<file path="config.mk">
export PLATFORM = ihp-sg13g2
export DESIGN_NAME = div16_seq
export DESIGN_NICKNAME = d
export VERILOG_FILES = /design/src/rtl/div_pkg.sv /design/src/rtl/sub16.sv /design/src/rtl/div16_seq.sv
export SDC_FILE = /design/constraint.sdc
export NUM_CORES = 1
export LEC_CHECK = 0
export BUFFER_PORTS_ARGS = -buffer_cell sg13g2_buf_4
export CAP_MARGIN = 10
export CORE_ASPECT_RATIO = 1.5
export CORE_MARGIN = 17
export CORE_UTILIZATION = 63
export CTS_CLUSTER_DIAMETER = 60
export DETAILED_ROUTE_END_ITERATION = 8
export GPL_ROUTABILITY_DRIVEN = 0
export PLACE_DENSITY = 0.95
export RECOVER_POWER = 25
export SYNTH_ARGS = -nofsm -noshare
export SYNTH_HDL_FRONTEND = slang
export SYNTH_SLANG_ARGS = --single-unit
</file>
<file path="constraint.sdc">
create_clock -name clk -period 4.05 [get_ports clk]
set_input_delay 0.405 -clock clk [delete_from_list [all_inputs] [get_ports clk]]
set_output_delay 0.405 -clock clk [all_outputs]
set_load 0.05 [all_outputs]
</file>
<file path="src/rtl/div_pkg.sv">
// rtl/div_pkg.sv - shared constants and state encoding for the sequential divider
package div_pkg;

    localparam int DIV_WIDTH = 16;
    localparam int DIV_CNT_W = $clog2(DIV_WIDTH) + 1;

    typedef logic [1:0] div_state_t;

    localparam logic [1:0] ST_IDLE = 2'd0;
    localparam logic [1:0] ST_RUN  = 2'd1;
    localparam logic [1:0] ST_DONE = 2'd2;

endpackage

</file>
<file path="src/rtl/sub16.sv">
// rtl/sub16.sv - combinational ripple subtractor built from full-subtractor cells
module sub16 #(
    parameter int WIDTH = 16
) (
    input  logic [WIDTH-1:0] i_a,
    input  logic [WIDTH-1:0] i_b,
    output logic [WIDTH-1:0] o_diff,
    output logic             o_borrow
);

    logic [WIDTH:0] w_bchain;

    assign w_bchain[0] = 1'b0;

    for (genvar i = 0; i < WIDTH; i++) begin : g_cell
        assign o_diff[i]     = i_a[i] ^ i_b[i] ^ w_bchain[i];
        assign w_bchain[i+1] = (~i_a[i] & i_b[i]) | (~(i_a[i] ^ i_b[i]) & w_bchain[i]);
    end

    assign o_borrow = w_bchain[WIDTH];

endmodule

</file>
<file path="src/rtl/div16_seq.sv">
// rtl/div16_seq.sv - multi-cycle restoring divider, one quotient bit per clock
// Optional signed mode (sgn port, truncating fix-up) enabled by defining DIV_SIGNED_EN.
module div16_seq
    import div_pkg::*;
#(
    parameter int WIDTH = DIV_WIDTH
) (
    input  logic             clk,
    input  logic             rst,
    input  logic             start,
    input  logic [WIDTH-1:0] dividend,
    input  logic [WIDTH-1:0] divisor,
`ifdef DIV_SIGNED_EN
    input  logic             sgn,
`endif
    output logic             busy,
    output logic             done,
    output logic [WIDTH-1:0] quotient,
    output logic [WIDTH-1:0] remainder,
    output logic             div_zero
);

    localparam int CW = $clog2(WIDTH) + 1;

    div_state_t       r_state;
    logic [CW-1:0]    r_cnt;
    logic [WIDTH-1:0] r_dvd;
    logic [WIDTH-1:0] r_dvs;
    logic [WIDTH-1:0] r_rem;
    logic [WIDTH-1:0] r_q;
    logic [WIDTH-1:0] r_raw;
    logic [WIDTH-1:0] r_quotient;
    logic [WIDTH-1:0] r_remainder;
    logic             r_zero;
    logic             r_div_zero;

    logic [WIDTH-1:0] w_dvd_in;
    logic [WIDTH-1:0] w_dvs_in;
    logic [WIDTH-1:0] w_partial;
    logic [WIDTH-1:0] w_trial;
    logic [WIDTH-1:0] w_rem_next;
    logic [WIDTH-1:0] w_q_next;
    logic [WIDTH-1:0] w_q_fin;
    logic [WIDTH-1:0] w_r_fin;
    logic             w_borrow;
    logic             w_qbit;
    logic             w_accept;

    assign w_accept = (r_state == ST_IDLE) && start;

    // The shifted-out remainder MSB is the implicit 17th bit of the partial value:
    // when set, the partial exceeds any divisor regardless of the subtractor borrow.
    assign w_partial = {r_rem[WIDTH-2:0], r_dvd[WIDTH-1]};

    sub16 #(
        .WIDTH (WIDTH)
    ) u_sub (
        .i_a      (w_partial),
        .i_b      (r_dvs),
        .o_diff   (w_trial),
        .o_borrow (w_borrow)
    );

    assign w_qbit     = r_rem[WIDTH-1] | ~w_borrow;
    assign w_rem_next = w_qbit ? w_trial : w_partial;
    assign w_q_next   = {r_q[WIDTH-2:0], w_qbit};

`ifdef DIV_SIGNED_EN
    logic r_neg_q;
    logic r_neg_r;
    logic w_neg_a;
    logic w_neg_b;

    assign w_neg_a  = sgn & dividend[WIDTH-1];
    assign w_neg_b  = sgn & divisor[WIDTH-1];
    assign w_dvd_in = w_neg_a ? (~dividend + 1'b1) : dividend;
    assign w_dvs_in = w_neg_b ? (~divisor + 1'b1) : divisor;
    assign w_q_fin  = r_neg_q ? (~w_q_next + 1'b1) : w_q_next;
    assign w_r_fin  = r_neg_r ? (~w_rem_next + 1'b1) : w_rem_next;

    always_ff @(posedge clk or posedge rst) begin
        if (rst) begin
            r_neg_q <= 1'b0;
            r_neg_r <= 1'b0;
        end else if (w_accept) begin
            r_neg_q <= w_neg_a ^ w_neg_b;
            r_neg_r <= w_neg_a;
        end
    end
`else
    assign w_dvd_in = dividend;
    assign w_dvs_in = divisor;
    assign w_q_fin  = w_q_next;
    assign w_r_fin  = w_rem_next;
`endif

    always_ff @(posedge clk or posedge rst) begin
        if (rst) begin
            r_state     <= ST_IDLE;
            r_cnt       <= '0;
            r_dvd       <= '0;
            r_dvs       <= '0;
            r_rem       <= '0;
            r_q         <= '0;
            r_raw       <= '0;
            r_zero      <= 1'b0;
            r_quotient  <= '0;
            r_remainder <= '0;
            r_div_zero  <= 1'b0;
        end else begin
            case (r_state)
                ST_IDLE: begin
                    if (start) begin
                        r_dvd      <= w_dvd_in;
                        r_dvs      <= w_dvs_in;
                        r_raw      <= dividend;
                        r_rem      <= '0;
                        r_q        <= '0;
                        r_div_zero <= 1'b0;
                        r_zero     <= (divisor == '0);
                        // A zero divisor runs only the final iteration so done lands two cycles out.
                        r_cnt      <= (divisor == '0) ? CW'(WIDTH - 1) : '0;
                        r_state    <= ST_RUN;
                    end
                end
                ST_RUN: begin
                    r_dvd <= {r_dvd[WIDTH-2:0], 1'b0};
                    r_rem <= w_rem_next;
                    r_q   <= w_q_next;
                    r_cnt <= r_cnt + 1'b1;
                    if (r_cnt == CW'(WIDTH - 1)) begin
                        if (r_zero) begin
                            r_quotient  <= '1;
                            r_remainder <= r_raw;
                            r_div_zero  <= 1'b1;
                        end else begin
                            r_quotient  <= w_q_fin;
                            r_remainder <= w_r_fin;
                        end
                        r_state <= ST_DONE;
                    end
                end
                ST_DONE: begin
                    r_state <= ST_IDLE;
                end
                default: begin
                    r_state <= ST_IDLE;
                end
            endcase
        end
    end

    assign busy      = (r_state != ST_IDLE);
    assign done      = (r_state == ST_DONE);
    assign quotient  = r_quotient;
    assign remainder = r_remainder;
    assign div_zero  = r_div_zero;

endmodule

</file>
<file path="ihp-sg13g2_excerpts/config.mk">
# Excerpt of ihp-sg13g2/config.mk
# A value set with ?= is a default, which the design's own settings replace.
export DONT_USE_CELLS += \
sg13g2_lgcp_1 \
sg13g2_sighold \
sg13g2_slgcp_1 \
sg13g2_dfrbp_2
export IO_PLACER_V ?= Metal2
export IO_PLACER_H ?= Metal3
export CORE_MARGIN ?= 17.5
export PLACE_DENSITY ?= 0.65
export MIN_ROUTING_LAYER    ?= Metal2
export MAX_ROUTING_LAYER    ?= Metal5
</file>
<file path="ihp-sg13g2_excerpts/tech.lef">
# Excerpt of ihp-sg13g2/lef/sg13g2_tech.lef
LAYER Metal2
  TYPE ROUTING ;
  DIRECTION VERTICAL ;
  PITCH 0.48 ;
  WIDTH 0.20 ;
END Metal2
LAYER Metal3
  TYPE ROUTING ;
  DIRECTION HORIZONTAL ;
  PITCH 0.42 ;
  WIDTH 0.20 ;
END Metal3
LAYER Metal4
  TYPE ROUTING ;
  DIRECTION VERTICAL ;
  PITCH 0.48 ;
  WIDTH 0.20 ;
END Metal4
LAYER Metal5
  TYPE ROUTING ;
  DIRECTION HORIZONTAL ;
  PITCH 0.42 ;
  WIDTH 0.20 ;
END Metal5
# Excerpt of ihp-sg13g2/lef/sg13g2_stdcell.lef
SITE CoreSite
  CLASS CORE ;
  SIZE 0.48 BY 3.78 ;
END CoreSite
</file>
<file path="ihp-sg13g2_excerpts/setRC.tcl">
# Excerpt of ihp-sg13g2/setRC.tcl
# Resistance in kohm and capacitance in pF, per um of wire. Final timing uses extracted values instead.
set_layer_rc -layer Metal2 -resistance 2.53519E-03 -capacitance 1.69121E-04
set_layer_rc -layer Metal3 -resistance 1.54329E-03 -capacitance 1.82832E-04
set_layer_rc -layer Metal4 -resistance 6.31424E-04 -capacitance 1.66454E-04
set_layer_rc -layer Metal5 -resistance 6.84051E-04 -capacitance 8.57431E-05
set_wire_rc -signal -resistance 2.07259E-03 -capacitance 1.73072E-04
set_wire_rc -clock -resistance 2.48603E-03 -capacitance 1.44812E-04
</file>
<file path="ihp-sg13g2_excerpts/cells.lib">
/* Parts of the Liberty data used for synthesis and timing (excerpt, values as in the source).
   Cells: for some kinds of gate, the type with the most total area after synthesis of run 1. Some
   cells of the worst setup path after layout of run 1 are included. Some of that path's arcs have
   their delay table, with only the index points near the path's slews and loads. Where several
   tables fit an arc's edges, the slowest sets its delay; tables that set no delay on this path are
   left out. Further tables are examples, with their first few index points only. Other cells,
   attributes and tables are omitted. */
/* ihp-sg13g2/lib/sg13g2_stdcell_typ_1p20V_25C.lib */
library (sg13g2_stdcell_typ_1p20V_25C) {
  delay_model : table_lookup;
  capacitive_load_unit (1,pf);
  leakage_power_unit : "1pW";
  time_unit : "1ns";
  voltage_unit : "1V";
  input_threshold_pct_fall : 50;
  input_threshold_pct_rise : 50;
  nom_temperature : 25;
  nom_voltage : 1.2;
  output_threshold_pct_fall : 50;
  output_threshold_pct_rise : 50;
  slew_lower_threshold_pct_fall : 20;
  slew_lower_threshold_pct_rise : 20;
  slew_upper_threshold_pct_fall : 80;
  slew_upper_threshold_pct_rise : 80;
  operating_conditions (sg13g2_stdcell_typ_1p20V_25C) {
    process : 1;
    temperature : 25;
    voltage : 1.2;
  }
  power_lut_template (POWER_7x7ds1) {
    variable_1 : input_transition_time;
    variable_2 : total_output_net_capacitance;
  }
  lu_table_template (TIMING_DELAY_7x7ds1) {
    variable_1 : input_net_transition;
    variable_2 : total_output_net_capacitance;
  }
  power_lut_template (passive_POWER_7x1ds1) {
    variable_1 : input_transition_time;
  }
  cell (sg13g2_a221oi_1) {
    area : 14.5152;
    pin (Y) {
      direction : "output";
      function : "!((A1*A2)+(B1*B2)+C1)";
      timing () {
        related_pin : "B1";
        timing_sense : negative_unate;
        timing_type : combinational;
        when : "(A1 * !A2 * B2 * !C1)";
        cell_rise (TIMING_DELAY_7x7ds1) {
          index_1 ("0.0966, 0.174");
          index_2 ("0.001, 0.0234, 0.039");
          values ( \
            "0.122105, 0.32595, 0.464102", \
            "0.141586, 0.351917, 0.490416" \
          );
        }
      }
    }
    pin (A1) {
      direction : "input";
      capacitance : 0.00296655;
    }
    pin (A2) {
      direction : "input";
      capacitance : 0.00300247;
    }
    pin (B1) {
      direction : "input";
      capacitance : 0.00292453;
    }
    pin (B2) {
      direction : "input";
      capacitance : 0.00302059;
    }
    pin (C1) {
      direction : "input";
      capacitance : 0.0028559;
    }
  }
  cell (sg13g2_buf_1) {
    area : 7.2576;
    pin (X) {
      direction : "output";
      function : "A";
      timing () {
        related_pin : "A";
        timing_sense : positive_unate;
        timing_type : combinational;
        cell_rise (TIMING_DELAY_7x7ds1) {
          index_1 ("0.0966, 0.174, 0.3294, 0.6408");
          index_2 ("0.0234, 0.039, 0.0648");
          values ( \
            "0.149228, 0.192875, 0.26469", \
            "0.170779, 0.214343, 0.286279", \
            "0.202704, 0.246186, 0.317797", \
            "0.249008, 0.292117, 0.363637" \
          );
        }
      }
    }
    pin (A) {
      direction : "input";
      capacitance : 0.00226339;
    }
  }
  cell (sg13g2_dfrbpq_1) {
    area : 48.9888;
    cell_leakage_power : 510.516;
    pin (Q) {
      direction : "output";
      function : "IQ";
      timing () {
        related_pin : "CLK";
        timing_sense : non_unate;
        timing_type : rising_edge;
        cell_fall (TIMING_DELAY_7x7ds1) {
          index_1 ("0.0186, 0.0966, 0.174");
          index_2 ("0.001, 0.0234");
          values ( \
            "0.154285, 0.209118", \
            "0.191894, 0.246853", \
            "0.217177, 0.272107" \
          );
        }
      }
    }
    pin (CLK) {
      direction : "input";
      capacitance : 0.00276968;
      internal_power () {
        rise_power (passive_POWER_7x1ds1) {
          index_1 ("0.0186, 0.0966, 0.174");
          values ( \
            "0.0110468, 0.0106605, 0.0106869" \
          );
        }
      }
    }
    pin (D) {
      direction : "input";
      capacitance : 0.00141962;
    }
    pin (RESET_B) {
      direction : "input";
      capacitance : 0.00508666;
    }
    ff (IQ,IQN) {
      clear : "RESET_B'";
      clocked_on : "CLK";
      next_state : "D";
    }
  }
  cell (sg13g2_mux2_1) {
    area : 18.144;
    cell_leakage_power : 246.339;
    pin (X) {
      direction : "output";
      function : "(!S*A0)+(S*A1)";
    }
    pin (A0) {
      direction : "input";
      capacitance : 0.00278055;
    }
    pin (A1) {
      direction : "input";
      capacitance : 0.00288461;
    }
    pin (S) {
      direction : "input";
      capacitance : 0.00505031;
    }
  }
  cell (sg13g2_nand4_1) {
    area : 10.8864;
    pin (Y) {
      direction : "output";
      function : "!(A*B*C*D)";
      timing () {
        related_pin : "C";
        timing_sense : negative_unate;
        timing_type : combinational;
        cell_fall (TIMING_DELAY_7x7ds1) {
          index_1 ("0.0966, 0.174");
          index_2 ("0.001, 0.0234");
          values ( \
            "0.10484, 0.287102", \
            "0.122763, 0.31317" \
          );
        }
      }
    }
    pin (A) {
      direction : "input";
      capacitance : 0.00287103;
    }
    pin (B) {
      direction : "input";
      capacitance : 0.00301034;
    }
    pin (C) {
      direction : "input";
      capacitance : 0.00302907;
    }
    pin (D) {
      direction : "input";
      capacitance : 0.00299934;
    }
  }
  cell (sg13g2_o21ai_1) {
    area : 9.072;
    cell_leakage_power : 126.64;
    pin (Y) {
      direction : "output";
      function : "!((A1+A2)*B1)";
      timing () {
        related_pin : "A2";
        timing_sense : negative_unate;
        timing_type : combinational;
        cell_rise (TIMING_DELAY_7x7ds1) {
          index_1 ("0.0186, 0.0966");
          index_2 ("0.001, 0.0234");
          values ( \
            "0.0584838, 0.216364", \
            "0.0878974, 0.251992" \
          );
        }
      }
      internal_power () {
        related_pin : "B1";
        rise_power (POWER_7x7ds1) {
          index_1 ("0.0186, 0.0966");
          index_2 ("0.001, 0.0234");
          values ( \
            "0.00172614, 0.00224959", \
            "0.00156982, 0.00200902" \
          );
        }
      }
    }
    pin (A1) {
      direction : "input";
      capacitance : 0.00337155;
    }
    pin (A2) {
      direction : "input";
      capacitance : 0.0033406;
    }
    pin (B1) {
      direction : "input";
      capacitance : 0.00320963;
    }
  }
  cell (sg13g2_or4_1) {
    area : 14.5152;
    pin (X) {
      direction : "output";
      function : "(A+B+C+D)";
      timing () {
        related_pin : "B";
        timing_sense : positive_unate;
        timing_type : combinational;
        cell_rise (TIMING_DELAY_7x7ds1) {
          index_1 ("0.0186, 0.0966, 0.174, 0.3294");
          index_2 ("0.001, 0.0234, 0.039");
          values ( \
            "0.0667696, 0.135036, 0.178975", \
            "0.108124, 0.176745, 0.220636", \
            "0.13646, 0.206272, 0.250108", \
            "0.177688, 0.250115, 0.293567" \
          );
        }
      }
    }
    pin (A) {
      direction : "input";
      capacitance : 0.00258785;
    }
    pin (B) {
      direction : "input";
      capacitance : 0.00249715;
    }
    pin (C) {
      direction : "input";
      capacitance : 0.00246439;
    }
    pin (D) {
      direction : "input";
      capacitance : 0.00238229;
    }
  }
  cell (sg13g2_xnor2_1) {
    area : 14.5152;
    pin (Y) {
      direction : "output";
      function : "!(A^B)";
      timing () {
        related_pin : "B";
        timing_sense : non_unate;
        timing_type : combinational;
        cell_fall (TIMING_DELAY_7x7ds1) {
          index_1 ("0.0186, 0.0966, 0.174");
          index_2 ("0.001, 0.0234");
          values ( \
            "0.0417193, 0.137047", \
            "0.0675306, 0.173567", \
            "0.0833229, 0.204682" \
          );
        }
      }
    }
    pin (A) {
      direction : "input";
      capacitance : 0.00562179;
    }
    pin (B) {
      direction : "input";
      capacitance : 0.00508831;
    }
  }
}
</file>
Yosys cells after proc, flatten, opt, wreduce, memory -nomap -nowiden --
Index checks and enable logic that the tools add are counted.
Cells by class: add/subtract/negate cells 1, multipliers 0, divide/modulo/power cells 0, $lt $le $gt $ge 0, eq/ne operators 6, shifts and indexed selects 0, multiplexer cells 18, bitwise logic cells 110, reductions and logical operators 9
Operators by type and width (count):
- $mux 16 | 5
- $pmux 16 s2 | 2
- $not 1->1 | 32
- $and 1x1->1 | 31
- $xor 1x1->1 | 31
- $pmux 15 s2 | 1
- $logic_not 16->1 | 1
- $or 1x1->1 | 16
- $pmux 5 s2 | 1
- $reduce_and 2->1 | 4
- $ne 2x2->1 const B | 3
- $add 5x1->5 const B | 1
- $eq 5x4->1 const B | 1
- $mux 5 | 1
- $mux 2 | 2
- $mux 4 | 1
- $pmux 2 s2 | 1
- $reduce_and 4->1 | 1
- $reduce_bool 2->1 | 2
- $mux 1 | 3
- $eq 2x1->1 const B | 1
- $eq 2x2->1 const B | 1
- $logic_not 2->1 | 1
- $pmux 1 s2 | 1
Storage, ports and cells: register bits 120, latch bits 0, bits in writable memories 0, bits in read-only memories 0, output and inout port bits 35, logic and storage cells 155, memories kept 0

Depth between registers and ports, before layout --
Gate-level depths: netlist of run 1.
word-level depth 36, depth in mapped cells 15, mapped depth without buffers 10

Hierarchy --
A second synthesis of run 1 with hierarchy kept.
Unflattened totals: cells, all modules 579, area total of the unflattened synthesis 10985.0 µm²
By module, submodules not included:
- div16_seq | times used 1, cells each 459, area an instance 9731.2 µm²
- sub16 | times used 1, cells each 120, area an instance 1253.8 µm²

Worst setup path after synthesis of run 1 --
No wires, ideal clock.
kind reg2reg, start point register r_dvd[15], end point register r_remainder[5] (netlist: remainder[5]), library setup time 130 ps, arrival 1666 ps, data required time 3920 ps, path slack 2253 ps, stages on the path, launching flop included 15, path buffers 4, clock period less this slack 1797 ps, cells stage by stage dfrbpq_1 nand2b_2 a221oi_1 a21o_2 buf_8 nand3_1 buf_4 a22oi_1 nand4_1 a221oi_1 buf_4 buf_16 nor2_2 xnor2_1 o21ai_1
On the way: longest elaborated chain between the ends 36, elaborated cells between the ends (all ways) 37, classes of those cells mux: 2; bitwise: 35
Ends and longest elaborated chain:
- from (decl) | RTL line div16_seq.sv:27 | logic [WIDTH-1:0] r_dvd;
- from (signal assigned) | RTL line div16_seq.sv:114 | r_dvd <= w_dvd_in;
- from (signal assigned) | RTL line div16_seq.sv:127 | r_dvd <= {r_dvd[WIDTH-2:0], 1'b0};
- $not 1->1 (*) | RTL line sub16.sv:17 | assign w_bchain[i+1] = (~i_a[i] & i_b[i]) | (~(i_a[i] ^ i_b[i]) & w_bchain[i]);
- $and 1x1->1 (*) (2 in a row) | RTL line sub16.sv:17
- $or 1x1->1 (*) | RTL line sub16.sv:17
- $and 1x1->1 (*) | RTL line sub16.sv:17
- $or 1x1->1 (*) | RTL line sub16.sv:17
- $and 1x1->1 (*) | RTL line sub16.sv:17
- $or 1x1->1 (*) | RTL line sub16.sv:17
- $and 1x1->1 (*) | RTL line sub16.sv:17
- [... 19 more ...]
- $and 1x1->1 | RTL line sub16.sv:17
- $or 1x1->1 | RTL line sub16.sv:17
- $and 1x1->1 | RTL line sub16.sv:17
- $or 1x1->1 | RTL line sub16.sv:17
- $not 1->1 | RTL line div16_seq.sv:64 | assign w_qbit = r_rem[WIDTH-1] | ~w_borrow;
- $or 1x1->1 | RTL line div16_seq.sv:64
- $mux 16 (*) | RTL line div16_seq.sv:65 | assign w_rem_next = w_qbit ? w_trial : w_partial;
- $mux 16 (*) | RTL line div16_seq.sv:132 | if (r_zero) begin
- to (signal assigned) | RTL line div16_seq.sv:134 | r_remainder <= r_raw;
- to (signal assigned) | RTL line div16_seq.sv:138 | r_remainder <= w_r_fin;
- to (decl) | RTL line div16_seq.sv:33 | logic [WIDTH-1:0] r_remainder;
Every way passes the cells marked *; elsewhere a longest branch is shown, timed or not. A chain may end at the register's enable or synchronous reset.

Final worst setup path of run 1 --
start point register r_dvd[15], end point register r_rem[6]
On the way: longest elaborated chain between the ends 36, elaborated cells between the ends (all ways) 37, classes of those cells mux: 2; bitwise: 35
Ends and longest elaborated chain:
- $not 1->1 (*) | RTL line sub16.sv:17
- $and 1x1->1 (*) (2 in a row) | RTL line sub16.sv:17
- $or 1x1->1 (*) | RTL line sub16.sv:17
- $and 1x1->1 (*) | RTL line sub16.sv:17
- $or 1x1->1 (*) | RTL line sub16.sv:17
- $and 1x1->1 (*) | RTL line sub16.sv:17
- $or 1x1->1 (*) | RTL line sub16.sv:17
- $and 1x1->1 (*) | RTL line sub16.sv:17
- [... 19 more ...]
- $and 1x1->1 | RTL line sub16.sv:17
- $or 1x1->1 | RTL line sub16.sv:17
- $and 1x1->1 | RTL line sub16.sv:17
- $or 1x1->1 | RTL line sub16.sv:17
- $not 1->1 | RTL line div16_seq.sv:64
- $or 1x1->1 | RTL line div16_seq.sv:64
- $mux 16 (*) | RTL line div16_seq.sv:65
- $pmux 16 s2 (*) | RTL line div16_seq.sv:111 | case (r_state)
- to (signal assigned) | RTL line div16_seq.sv:128 | r_rem <= w_rem_next;
- to (decl) | RTL line div16_seq.sv:29 | logic [WIDTH-1:0] r_rem;
Marks and branches as above.

Use of the excerpt's cells after synthesis of run 1 --
Instances and area:
- dfrbpq_1 | count 120, total area 5878.7 µm²
- o21ai_1 | count 101, total area 916.3 µm²
- mux2_1 | count 24, total area 435.5 µm²
- xnor2_1 | count 25, total area 362.9 µm²
- buf_1 | count 35, total area 254.0 µm²
- a221oi_1 | count 9, total area 130.6 µm²
- nand4_1 | count 6, total area 65.3 µm²
- or4_1 | count 2, total area 29.0 µm²
- types not in the excerpt (27) | count 316, total area 2795.2 µm²
- all cells | count 638, total area 10867.5 µm²

Slew, load and delay along the final worst setup path of run 1 --
Extracted parasitics: loads include the wires, and delays are computed at the effective capacitance, not at the whole load.
Launch: kind reg2reg, clock arrival at the launching flip-flop 0.3622 ns
Arcs:
- dfrbpq_1 | pins CLK to Q, edge in and out rise to fall, wire delay to the input 0.0000 ns, slew at the input 0.0238 ns, load 0.0130 pF, arc delay 0.1862 ns
- nand2b_2 | pins A_N to Y, edge in and out fall to fall, wire delay to the input 0.0001 ns, slew at the input 0.0482 ns, load 0.0316 pF, arc delay 0.1681 ns
- a221oi_1 | pins B1 to Y, edge in and out fall to rise, wire delay to the input 0.0004 ns, slew at the input 0.1114 ns, load 0.0049 pF, arc delay 0.1615 ns
- or4_1 | pins B to X, edge in and out rise to rise, wire delay to the input 0.0000 ns, slew at the input 0.1295 ns, load 0.0260 pF, arc delay 0.1966 ns
- nand3_1 | pins A to Y, edge in and out rise to fall, wire delay to the input 0.0003 ns, slew at the input 0.1138 ns, load 0.0442 pF, arc delay 0.3490 ns
- a22oi_1 | pins B1 to Y, edge in and out fall to rise, wire delay to the input 0.0020 ns, slew at the input 0.3835 ns, load 0.0085 pF, arc delay 0.2094 ns
- nand4_1 | pins C to Y, edge in and out rise to fall, wire delay to the input 0.0001 ns, slew at the input 0.1623 ns, load 0.0092 pF, arc delay 0.1892 ns
- a221oi_1 | pins B1 to Y, edge in and out fall to rise, wire delay to the input 0.0001 ns, slew at the input 0.1430 ns, load 0.0371 pF, arc delay 0.4622 ns
- buf_1 | pins A to X, edge in and out rise to rise, wire delay to the input 0.0009 ns, slew at the input 0.5101 ns, load 0.0234 pF, arc delay 0.2295 ns
- buf_1 | pins A to X, edge in and out rise to rise, wire delay to the input 0.0002 ns, slew at the input 0.1056 ns, load 0.0610 pF, arc delay 0.2557 ns
- a21o_1 | pins B1 to X, edge in and out rise to rise, wire delay to the input 0.0012 ns, slew at the input 0.2526 ns, load 0.0158 pF, arc delay 0.1710 ns
- xnor2_1 | pins B to Y, edge in and out rise to fall, wire delay to the input 0.0002 ns, slew at the input 0.0781 ns, load 0.0069 pF, arc delay 0.0884 ns
- o21ai_1 | pins A2 to Y, edge in and out fall to rise, wire delay to the input 0.0001 ns, slew at the input 0.0633 ns, load 0.0057 pF, arc delay 0.1092 ns
At the end point: arrival 3.1437 ns, data required time 4.2762 ns, path slack 1.1324 ns

==> out/metrics.csv, run 1 <==
metric,value,unit
crit-path cells,nand2b_2 > a221oi_1 > or4_1 > nand3_1 > a22oi_1 > nand4_1 > a221oi_1 > buf_1 > buf_1 > a21o_1 > xnor2_1 > o21ai_1,
vias per cell,7.30,
Tap Count,0,
IO Pins,70,
TNS Setup,0,ps
Synth area leader,dfrbpq_1,
WL final,24500,µm
clk sinks,120,
pins over their fanout limit,1,
area fraction in compound gates after synthesis,16.6,%
Mean Syn Cell Area,17.0,µm²
Antenna Nets Post-Route,0,
status,"finished, violations left",
Finished Layout Cells,777,
Post-CTS Resized,0,
yosys synthesis warning count,1,
pwr/cell area,482,nW/µm²
total track usage,12.4,%
Clock Skew,12.7,ps
global-route wire length before repair,38500,µm
routed vias,5674,
final worst-path cycle share,72.0,%
# diodes,0,
min cycle time layout,2920,ps
post-synthesis simple-gate area fraction,14.6,%
Die Span Y,195,µm
RSZ-0062 raised after global routing,false,
Syn Nets,673,
area of the multi-input gates,4220,µm²
multiplexer area fraction after synthesis,4.01,%
Die X,141,µm
"FF+latch count, synth",120,
largest family of logic cells by synthesized area,compound AO/OA/AOI/OAI gates,
Inst Count DP,720,
CTS Hold Bufs,0,
kind of critical path,flip-flop to flip-flop,
CTS tree,built,
DR DRC count,0,
initial drt markers,567,
core area,16900,µm²
Starting Density,64.2,%
CTS Root Cell,buf_8,
largest net degree at the start of global routing,17,
CP max-delay cell,a221oi_1,
P&R area growth vs syn,23.2,%
Cells after Synth,638,
fin util,79.1,%
DR pass1 iterations,5,
Final Hold Fails,0,
synth top area cells,"dfrbpq_1 (54%), o21ai_1 (8.4%), nand2_1 (4.0%)",
row cnt,42,
Leak Pwr,354,nW
failing checks,fanout limit,
type of origin of the critical path,flip-flop,
share of cells above drive strength 1,16.3,%
area of the mapped netlist,10900,µm²
vias in the first global route,5420,
xor/xnor share of the synthesized area,3.61,%
CP Max Fanout,8,
initial antenna violation count,0,
CP Data Required Time,4280,ps
Max VDD drop,0.00583,V
total gr overflow,0,
"Slew Viols, Final",0,
Final nets,806,
Worst slew margin,79.7,%
sequential area share after synthesis,54.1,%
Worst Max-Slew Pin Slew,510,ps
post-DP HPWL,15900,µm
Post-CTS Setup Bufs,0,
Num CTS Buffers,49,
Clock Path Buffers,3,
Final setup viols,0,
crit path capture type,flip-flop,
Cell variety after synth,35,
Buffers on Ports,69,
top cell type's share of synthesized area,54.1,%
Seq. cell area,5880,µm²
fmax,343,MHz
worst min-delay path category,input port to flip-flop,
"CTS clk-pin slew, worst paths",30,ps
Critical Path Max Stage Delay,460,ps
"Top FF cell, synth",dfrbpq_1,
die area,27500,µm²
arrival time at the worst endpoint,3140,ps
max-cap violation count,0,
H-tree depth,5,
fill cell count,565,
Wirelength per Cell,31.6,µm
Skew-Pair Late Insertion Delay,370,ps
worst max-delay path: cells and delay by family (launching register included):
family                 cells  cell delay, ps
AO/OA/AOI/OAI              5            1110
flip-flops                 1             190
XOR/XNOR                   1              90
buffers and inverters      2             490
AND/OR/NAND/NOR            4             910
placed cells by master (no fill, tap or decap), types with 3 or more instances in the layout:
cell      instances
nand3_1           8
nor2_1           25
buf_1            60
nor2_2            5
buf_4            68
buf_16           16
a221oi_1          9
nand2_1          60
a21o_1            8
xnor2_1          25
nor3_1            3
nand2b_1         12
inv_1            63
nor4_1            6
dfrbpq_1        120
a21oi_1          47
o21ai_1         101
and3_1           16
and2_1           20
nand4_1           6
nor2b_1           8
buf_8            33
a22oi_1          20
mux2_1           24
per-stage QoR:
step           area (µm²)  worst slack [ps]  power, W  hold slack [ps]
2_1_floorplan       10900              1380   0.00417              262
3_3_place_gp        11800              1490   0.00450              272
3_5_place_dp        11800              1310   0.00463              279
4_1_cts             13400              1210   0.00641              190
5_1_grt             13400               923   0.00671              196
6_report            13400              1130   0.00645              207
cell families (layout without fill, tap and decap cells):
group                     Yosys count  in the layout
DFF                               120            120
AOI/OAI and AO/OA                 186            186
muxes                              24             24
and+or+nand+nor                   178            178
xor gates and xnor gates           27             27
buffers and inverters             103            242
path summary, 6_finish.rpt:
kind,start,endpoint,slack [ps],cells past startpoint
max,r_dvd[15],r_rem[6],1130,12
min,divisor[6],r_dvs[6],210,3
max reg2reg,r_dvd[15],r_rem[6],1130,12
min reg2reg,r_dvd[1],r_dvd[1],290,2
max in group asynchronous,rst,r_rem[12],2600,6
min in group asynchronous,rst,r_dvs[0],540,2
synth_stat cells (5+ instances only):
library cell	count
o21ai_1	101
nand4_1	6
nor4_1	6
inv_1	55
nor2_2	5
nor2b_1	8
nand2b_1	12
xnor2_1	25
mux2_1	24
a22oi_1	20
buf_4	6
dfrbpq_1	120
a21o_1	8
and2_1	20
a21oi_1	47
a221oi_1	9
nor2_1	25
and3_1	16
buf_1	35
nand3_1	8
nand2_1	60
area by class of cell:
cell class | count | share of cell area, %
clock buffer | 49 | 11.2
clock inverter | 8 | 0.325
inverter | 56 | 2.29
multi-input combinational | 415 | 31.5
sequential | 120 | 43.9
timing repair buffer | 129 | 10.7
per-layer routing:
layer | share of wire, % | track usage, % | routed length [µm] | vias to the layer above
Metal5 | 0 | 0 | 0 | -
Metal4 | 9.3 | 1.63 | 2290 | 2
Metal3 | 37 | 15.7 | 9020 | 381
Metal2 | 54 | 34.2 | 13200 | 2747
Metal1 | - | - | - | 2544
flip-flops by register name (all words and copies together), names as in the netlist, 2 cells and up:
register	count
remainder	16
r_cnt	5
r_dvs	16
r_raw	16
r_state	2
r_rem	16
r_dvd	16
quotient	16
r_q	15
power breakdown:
| group | switching [W] | internal (W) |
|---|---|---|
| clock network | 0.000483 | 0.00117 |
| logic | 0.00125 | 0.000835 |
| registers | 0.000310 | 0.00240 |
No activity file was read; power rests on OpenSTA's default activity.
==> run 2: changes to the inputs <==
--- a/config.mk
+++ b/config.mk
@@ -9,11 +9,11 @@
 export CAP_MARGIN = 10
 export CORE_ASPECT_RATIO = 1.5
 export CORE_MARGIN = 17
-export CORE_UTILIZATION = 63
+export CORE_UTILIZATION = 53
 export CTS_CLUSTER_DIAMETER = 60
 export DETAILED_ROUTE_END_ITERATION = 8
 export GPL_ROUTABILITY_DRIVEN = 0
-export PLACE_DENSITY = 0.95
+export PLACE_DENSITY = 0.85
 export RECOVER_POWER = 25
 export SYNTH_ARGS = -nofsm -noshare
 export SYNTH_HDL_FRONTEND = slang
==> constraint.sdc (replaced) <==
create_clock -name clk -period 2.5 [get_ports clk]
set_input_delay 0.25 -clock clk [delete_from_list [all_inputs] [get_ports clk]]
set_output_delay 0.25 -clock clk [all_outputs]
set_load 0.05 [all_outputs]
==> run 2 against run 1 <==
Effect of this change:
- sequential power rose by 61%
- global-route usage fell by 3.1 points
- sequential share of layout area fell by 0.11 points
- wire length fell by 13%
- the run still ends with fanout limit unresolved
- hold slack got worse by 150 ps
- clock skew fell by 4.7 ps
==> out/metrics.csv, run 2 (synthesis results as in run 1) <==
metric,value,unit,change
Die X,151,µm,+6.9%
part of the power in registers,42.5,%,+0.5 points
WL final,21200,µm,-13%
worst hold start,divisor[6],,
pwr/cell area,763,nW/µm²,+58%
share of cells above drive strength 1,16.6,%,+0.30 points
max-cap violation count,0,,unchanged
die area,31600,µm²,+15%
Clock Power Share,25.8,%,about the same
row cnt,45,,+7.1%
P&R area growth vs syn,23.5,%,
Final setup viols,0,,unchanged
CTS tree,built,,
Leak Pwr,515,nW,+46%
DR pass1 iterations,4,,-1
CP Data Required Time,2730,ps,-1550 ps
Final Hold Fails,0,,unchanged
Starting Density,54.8,%,-9.5 points
Crit Reg-Reg Startpoint,r_dvd[15],,
crit path capture type,flip-flop,,
Skew-Pair Late Insertion Delay,360,ps,about the same
TNS Setup,0,ps,unchanged
Worst Max-Slew Pin Slew,418,ps,-92.6 ps
type of origin of the critical path,flip-flop,,
pins over their fanout limit,1,,unchanged
total track usage,9.27,%,-3.1 points
Final nets,810,,+0.50%
DR DRC count,0,,unchanged
reg2reg path depth,12,,unchanged
Worst Slack Setup Final,271,ps,-862 ps
"worst slack, placed",269,ps,-1040 ps
"most common cell after layout, fill and taps aside",dfrbpq_1,,
worst hold margin,53.0,ps,-154 ps
Clock Path Buffers,3,,unchanged
Seq. cell area,5880,µm²,unchanged
"Design Area, Final",13400,µm²,+0.26%
CTS Root Cell,buf_8,,
arrival time at the worst endpoint,2460,ps,-680 ps
failing checks,fanout limit,,
IO Pins,70,,unchanged
Post-CTS Resized,0,,unchanged
CP Max Fanout,7,,-1
initial drt markers,374,,-34%
Routed Metal2 length,11600,µm,-13%
routed vias,5124,,-9.7%
largest net degree at the start of global routing,17,,unchanged
fill cell count,886,,+57%
vias per cell,6.56,,-10%
Max VDD drop,0.00883,V,+52%
Worst slew margin,83.3,%,+3.7 points
NetSw,0.00309,W,+51%
fin util,67.6,%,-11 points
final worst-path cycle share,89.2,%,+17 points
highest-count cells in the layout ignoring fill and taps,"dfrbpq_1 (120), o21ai_1 (101), buf_4 (68), inv_1 (63), buf_1 (61)",,
area of the multi-input gates,4220,µm²,unchanged
status,"finished, violations left",,
Wirelength per Cell,27.2,µm,-14%
total gr overflow,0,,unchanged
Die Span Y,209,µm,+7.5%
Tap Count,0,,unchanged
"CTS clk-pin slew, worst paths",20,ps,about the same
CTS Hold Bufs,0,,unchanged
kind of critical path,flip-flop to flip-flop,,
Post-CTS Setup Bufs,0,,unchanged
min cycle time layout,2230,ps,-688 ps
Antenna Nets Post-Route,0,,unchanged
worst hold stages,3,,unchanged
R2R Setup Slk,270,ps,-860 ps
H-tree depth,5,,unchanged
Metal4 WL,1320,µm,-42%
clk sinks,120,,unchanged
RSZ-0062 raised after global routing,false,,
global-route wire length before repair,33900,µm,-12%
initial antenna violation count,0,,unchanged
"Slew Viols, Final",0,,unchanged
sw frac,30.2,%,-1.5 points
fmax,449,MHz,+31%
# diodes,0,,unchanged
Hold EP,r_dvs[6],,
Num CTS Buffers,49,,unchanged
worst r2r dst,remainder[9],,
Int Pwr,0.00715,W,+62%
worst min-delay path category,input port to flip-flop,,
post-DP HPWL,15500,µm,-2.4%
Buffers on Ports,69,,unchanged
core area,19800,µm²,+17%
Comb pwr share,31.7,%,-0.6 points
vias in the first global route,5076,,-6.3%
Placement Cell Area,11900,µm²,+0.29%
Clock Skew,8.00,ps,-4.69 ps
routed length on Metal3,8340,µm,-7.6%
-- run 2: power groups by stage --
| stage | registers, W | clock network, W | logic, W |
|---|---|---|---|
| 2_1_floorplan | 0.00449 | 0 | 0.00226 |
| 3_3_place_gp | 0.00432 | 0 | 0.00302 |
| 3_5_place_dp | 0.00436 | 0 | 0.00314 |
| 4_1_cts | 0.00435 | 0.00266 | 0.00323 |
| 5_1_grt | 0.00443 | 0.00275 | 0.00355 |
| 6_report | 0.00436 | 0.00264 | 0.00324 |
-- run 2: metal layers --
| layer | up-vias | share of wire (%) | GRT usage (%) |
|---|---|---|---|
| Metal1 | 2554 | - | - |
| Metal2 | 2337 | 54 | 24.3 |
| Metal3 | 231 | 39 | 13.1 |
| Metal4 | 2 | 6.2 | 0.578 |
| Metal5 | - | 0.080 | 0 |
-- run 2: area by class of cell --
type / count / area share (%)
flip-flops and latches: 120 / 43.8
multi-input cells: 415 / 31.4
clock buffers: 49 / 11.2
repair buffers: 133 / 11.0
inverters: 56 / 2.28
clock inverters: 8 / 0.324
-- run 2: metrics by stage --
step	std cells	power [W]
floorplan	638	0.00675
global placement	724	0.00734
detailed placement	724	0.00750
CTS	781	0.0102
global route	781	0.0107
finish	781	0.0102
-- run 2: worst max-delay path by stage --
stage	startpoint	to	slack (ps)	cells past startpoint
5_1_grt	r_dvd[15]	remainder[9]	20	12
2_1_floorplan	r_dvd[15]	remainder[5]	700	14
3_5_place_dp	r_dvs[2]	remainder[2]	270	12
4_1_cts	r_dvd[15]	remainder[2]	220	12
3_3_place_gp	r_dvd[15]	remainder[2]	400	12
6_report	r_dvd[15]	remainder[9]	270	12
-- run 2: critical path, stage by stage (launching register included) --
cell	delay (ps)
dfrbpq_1	190
nand2b_2	170
a221oi_1	160
or4_1	190
nand3_1	190
a22oi_1	160
nand4_1	170
a221oi_1	150
buf_1	180
buf_1	200
a21oi_1	100
xnor2_1	140
o21ai_1	90
==> run 3: changes to the inputs <==
--- a/config.mk
+++ b/config.mk
@@ -5,7 +5,7 @@
 export SDC_FILE = /design/constraint.sdc
 export NUM_CORES = 1
 export LEC_CHECK = 0
-export BUFFER_PORTS_ARGS = -buffer_cell sg13g2_buf_4
+export BUFFER_PORTS_ARGS = -buffer_cell sg13g2_buf_2
 export CAP_MARGIN = 10
 export CORE_ASPECT_RATIO = 1.5
 export CORE_MARGIN = 17
@@ -18,3 +18,4 @@
 export SYNTH_ARGS = -nofsm -noshare
 export SYNTH_HDL_FRONTEND = slang
 export SYNTH_SLANG_ARGS = --single-unit
+export TNS_END_PERCENT = 5
==> run 3 against run 2 <==
Effect of this change:
- the flow still finishes with violations (fanout limit)
- die area did not move
- hold slack improved by 4.0 ps
- sequential share of layout area rose by 1.2 points
- clock skew barely moved
- first-iteration DRC count rose by 2.4%
- combinational power fell by 2%
- non-clock buffer count rose by 2
- clock power barely moved
- cell count rose by 0.26%
- critical endpoint is now remainder[6]
==> out/metrics.csv, run 3 (synthesis results as in run 1) <==
metric,value,unit,change
CP Data Required Time,2720,ps,about the same
"Design Area, Final",13100,µm²,-2.7%
Leak Pwr,537,nW,+4.3%
Crit Reg-Reg Startpoint,r_dvd[15],,
pwr/cell area,778,nW/µm²,+2.0%
pins over their fanout limit,1,,unchanged
min cycle time layout,2340,ps,+106 ps
"most common cell after layout, fill and taps aside",dfrbpq_1,,
status,"finished, violations left",,
CTS Root Cell,buf_8,,
sw frac,30.5,%,+0.33 points
Antenna Nets Post-Route,0,,unchanged
Wirelength per Cell,27.2,µm,+0.11%
R2R Setup Slk,160,ps,-110 ps
Clock Path Buffers,3,,unchanged
Finished Layout Cells,783,,+0.26%
share of cells above drive strength 1,16.9,%,+0.21 points
final worst-path cycle share,93.4,%,+4.2 points
H-tree depth,5,,unchanged
worst r2r dst,remainder[6],,
clk sinks,120,,unchanged
worst setup path endpoint,remainder[6],,
Clock Power Share,26.1,%,+0.3 points
Post-CTS Resized,0,,unchanged
arrival time at the worst endpoint,2560,ps,+100 ps
core area,19800,µm²,unchanged
Final Hold Fails,0,,unchanged
routed vias,5238,,+2.2%
post-DP HPWL,15300,µm,-1.1%
global-route wire length before repair,33900,µm,+0.19%
Placement Cell Area,11500,µm²,-3.3%
DR DRC count,0,,unchanged
Int Pwr,0.00706,W,-1.2%
Comb pwr share,31.2,%,-0.5 points
failing checks,fanout limit,,
reg2reg path depth,12,,unchanged
WL final,21300,µm,+0.36%
fin util,65.8,%,-1.8 points
Skew-Pair Late Insertion Delay,360,ps,about the same
Tap Count,0,,unchanged
row cnt,45,,unchanged
Clock Skew,7.78,ps,-0.215 ps
Worst Max-Slew Pin Slew,355,ps,-62.7 ps
worst hold start,divisor[13],,
Die Span Y,209,µm,unchanged
initial drt markers,383,,+2.4%
highest-count cells in the layout ignoring fill and taps,"dfrbpq_1 (120), o21ai_1 (101), buf_2 (73), inv_1 (63), buf_1 (62)",,
Final nets,812,,+0.25%
largest net degree at the start of global routing,17,,unchanged
fmax,428,MHz,-4.5%
worst min-delay path category,input port to flip-flop,,
CTS tree,built,,
die area,31600,µm²,unchanged
kind of critical path,flip-flop to flip-flop,,
total track usage,9.28,%,about the same
Starting Density,54.8,%,unchanged
fill cell count,875,,-1.2%
NetSw,0.00310,W,+0.35%
Buffers on Ports,69,,unchanged
type of origin of the critical path,flip-flop,,
CP Max Fanout,7,,unchanged
vias per cell,6.69,,+2.0%
"Slew Viols, Final",0,,unchanged
IO Pins,70,,unchanged
max-cap violation count,0,,unchanged
crit path capture type,flip-flop,,
# diodes,0,,unchanged
vias in the first global route,5157,,+1.6%
DR pass1 iterations,5,,+1
Worst Setup SP,r_dvd[15],,
"CTS clk-pin slew, worst paths",20,ps,about the same
P&R area growth vs syn,20.2,%,
total gr overflow,0,,unchanged
Inst Count DP,722,,-0.28%
Num CTS Buffers,49,,unchanged
part of the power in registers,42.7,%,+0.2 points
Worst slew margin,85.8,%,+2.5 points
initial antenna violation count,0,,unchanged
Die X,151,µm,unchanged
Max VDD drop,0.0125,V,+41%
Final setup viols,0,,unchanged
run 3: layer usage:
metal	track usage, %	up-vias	routed length, µm
Metal2	24.5	2456	11600
Metal5	0	-	5
Metal3	13.3	231	8480
Metal4	0.220	2	1220
Metal1	-	2549	-
run 3: critical path, cell delays in order (launching register included):
cell and delay [ps]:
dfrbpq_1 200, nand2b_2 170, a221oi_1 160, or4_1 190, nand3_1 210, a22oi_1 170
nand4_1 170, a221oi_1 170, buf_2 130, buf_1 210, a21o_1 180, or4_1 110
nand4_1 110
run 3: worst min path at each step:
stage,endpoint,slack [ps],cells past startpoint
after floorplan,r_dvd[10],260,2
after global placement,r_dvd[8],270,2
after detailed placement,r_dvd[14],280,2
after CTS,r_dvs[3],40,3
after global routing,r_dvs[13],40,3
final,r_dvs[13],60,3
run 3: metrics by stage:
stage	setup TNS, ps	setup WS, ps	hold slack, ps	total power (W)
floorplan	0	703	262	0.00675
global placement	0	294	271	0.00723
detailed placement	0	131	280	0.00739
CTS	0	58.9	40.9	0.0101
global route	-19.7	-13.0	37.3	0.0107
finish	0	165	56.9	0.0102
run 3: timing repair:
action | in CTS | in global routing
hold buffers | 0 | 0
setup endpoints to repair | 0 | 20
setup buffers | 0 | 4
run 3: power groups by stage:
stage	Combinational (W)	Sequential (W)	Clock, W
2_1_floorplan	0.00226	0.00449	0
5_1_grt	0.00346	0.00443	0.00277
6_report	0.00317	0.00434	0.00265
3_3_place_gp	0.00292	0.00431	0
4_1_cts	0.00312	0.00434	0.00266
3_5_place_dp	0.00305	0.00435	0
run 3: final cells by class:
type	count	area, µm²	area share, %
flip-flops and latches	120	5880	45.0
inverters	56	307	2.35
clock buffers	49	1500	11.5
multi-input cells	415	4220	32.3
clock inverters	8	43.5	0.333
repair buffers	135	1110	8.52
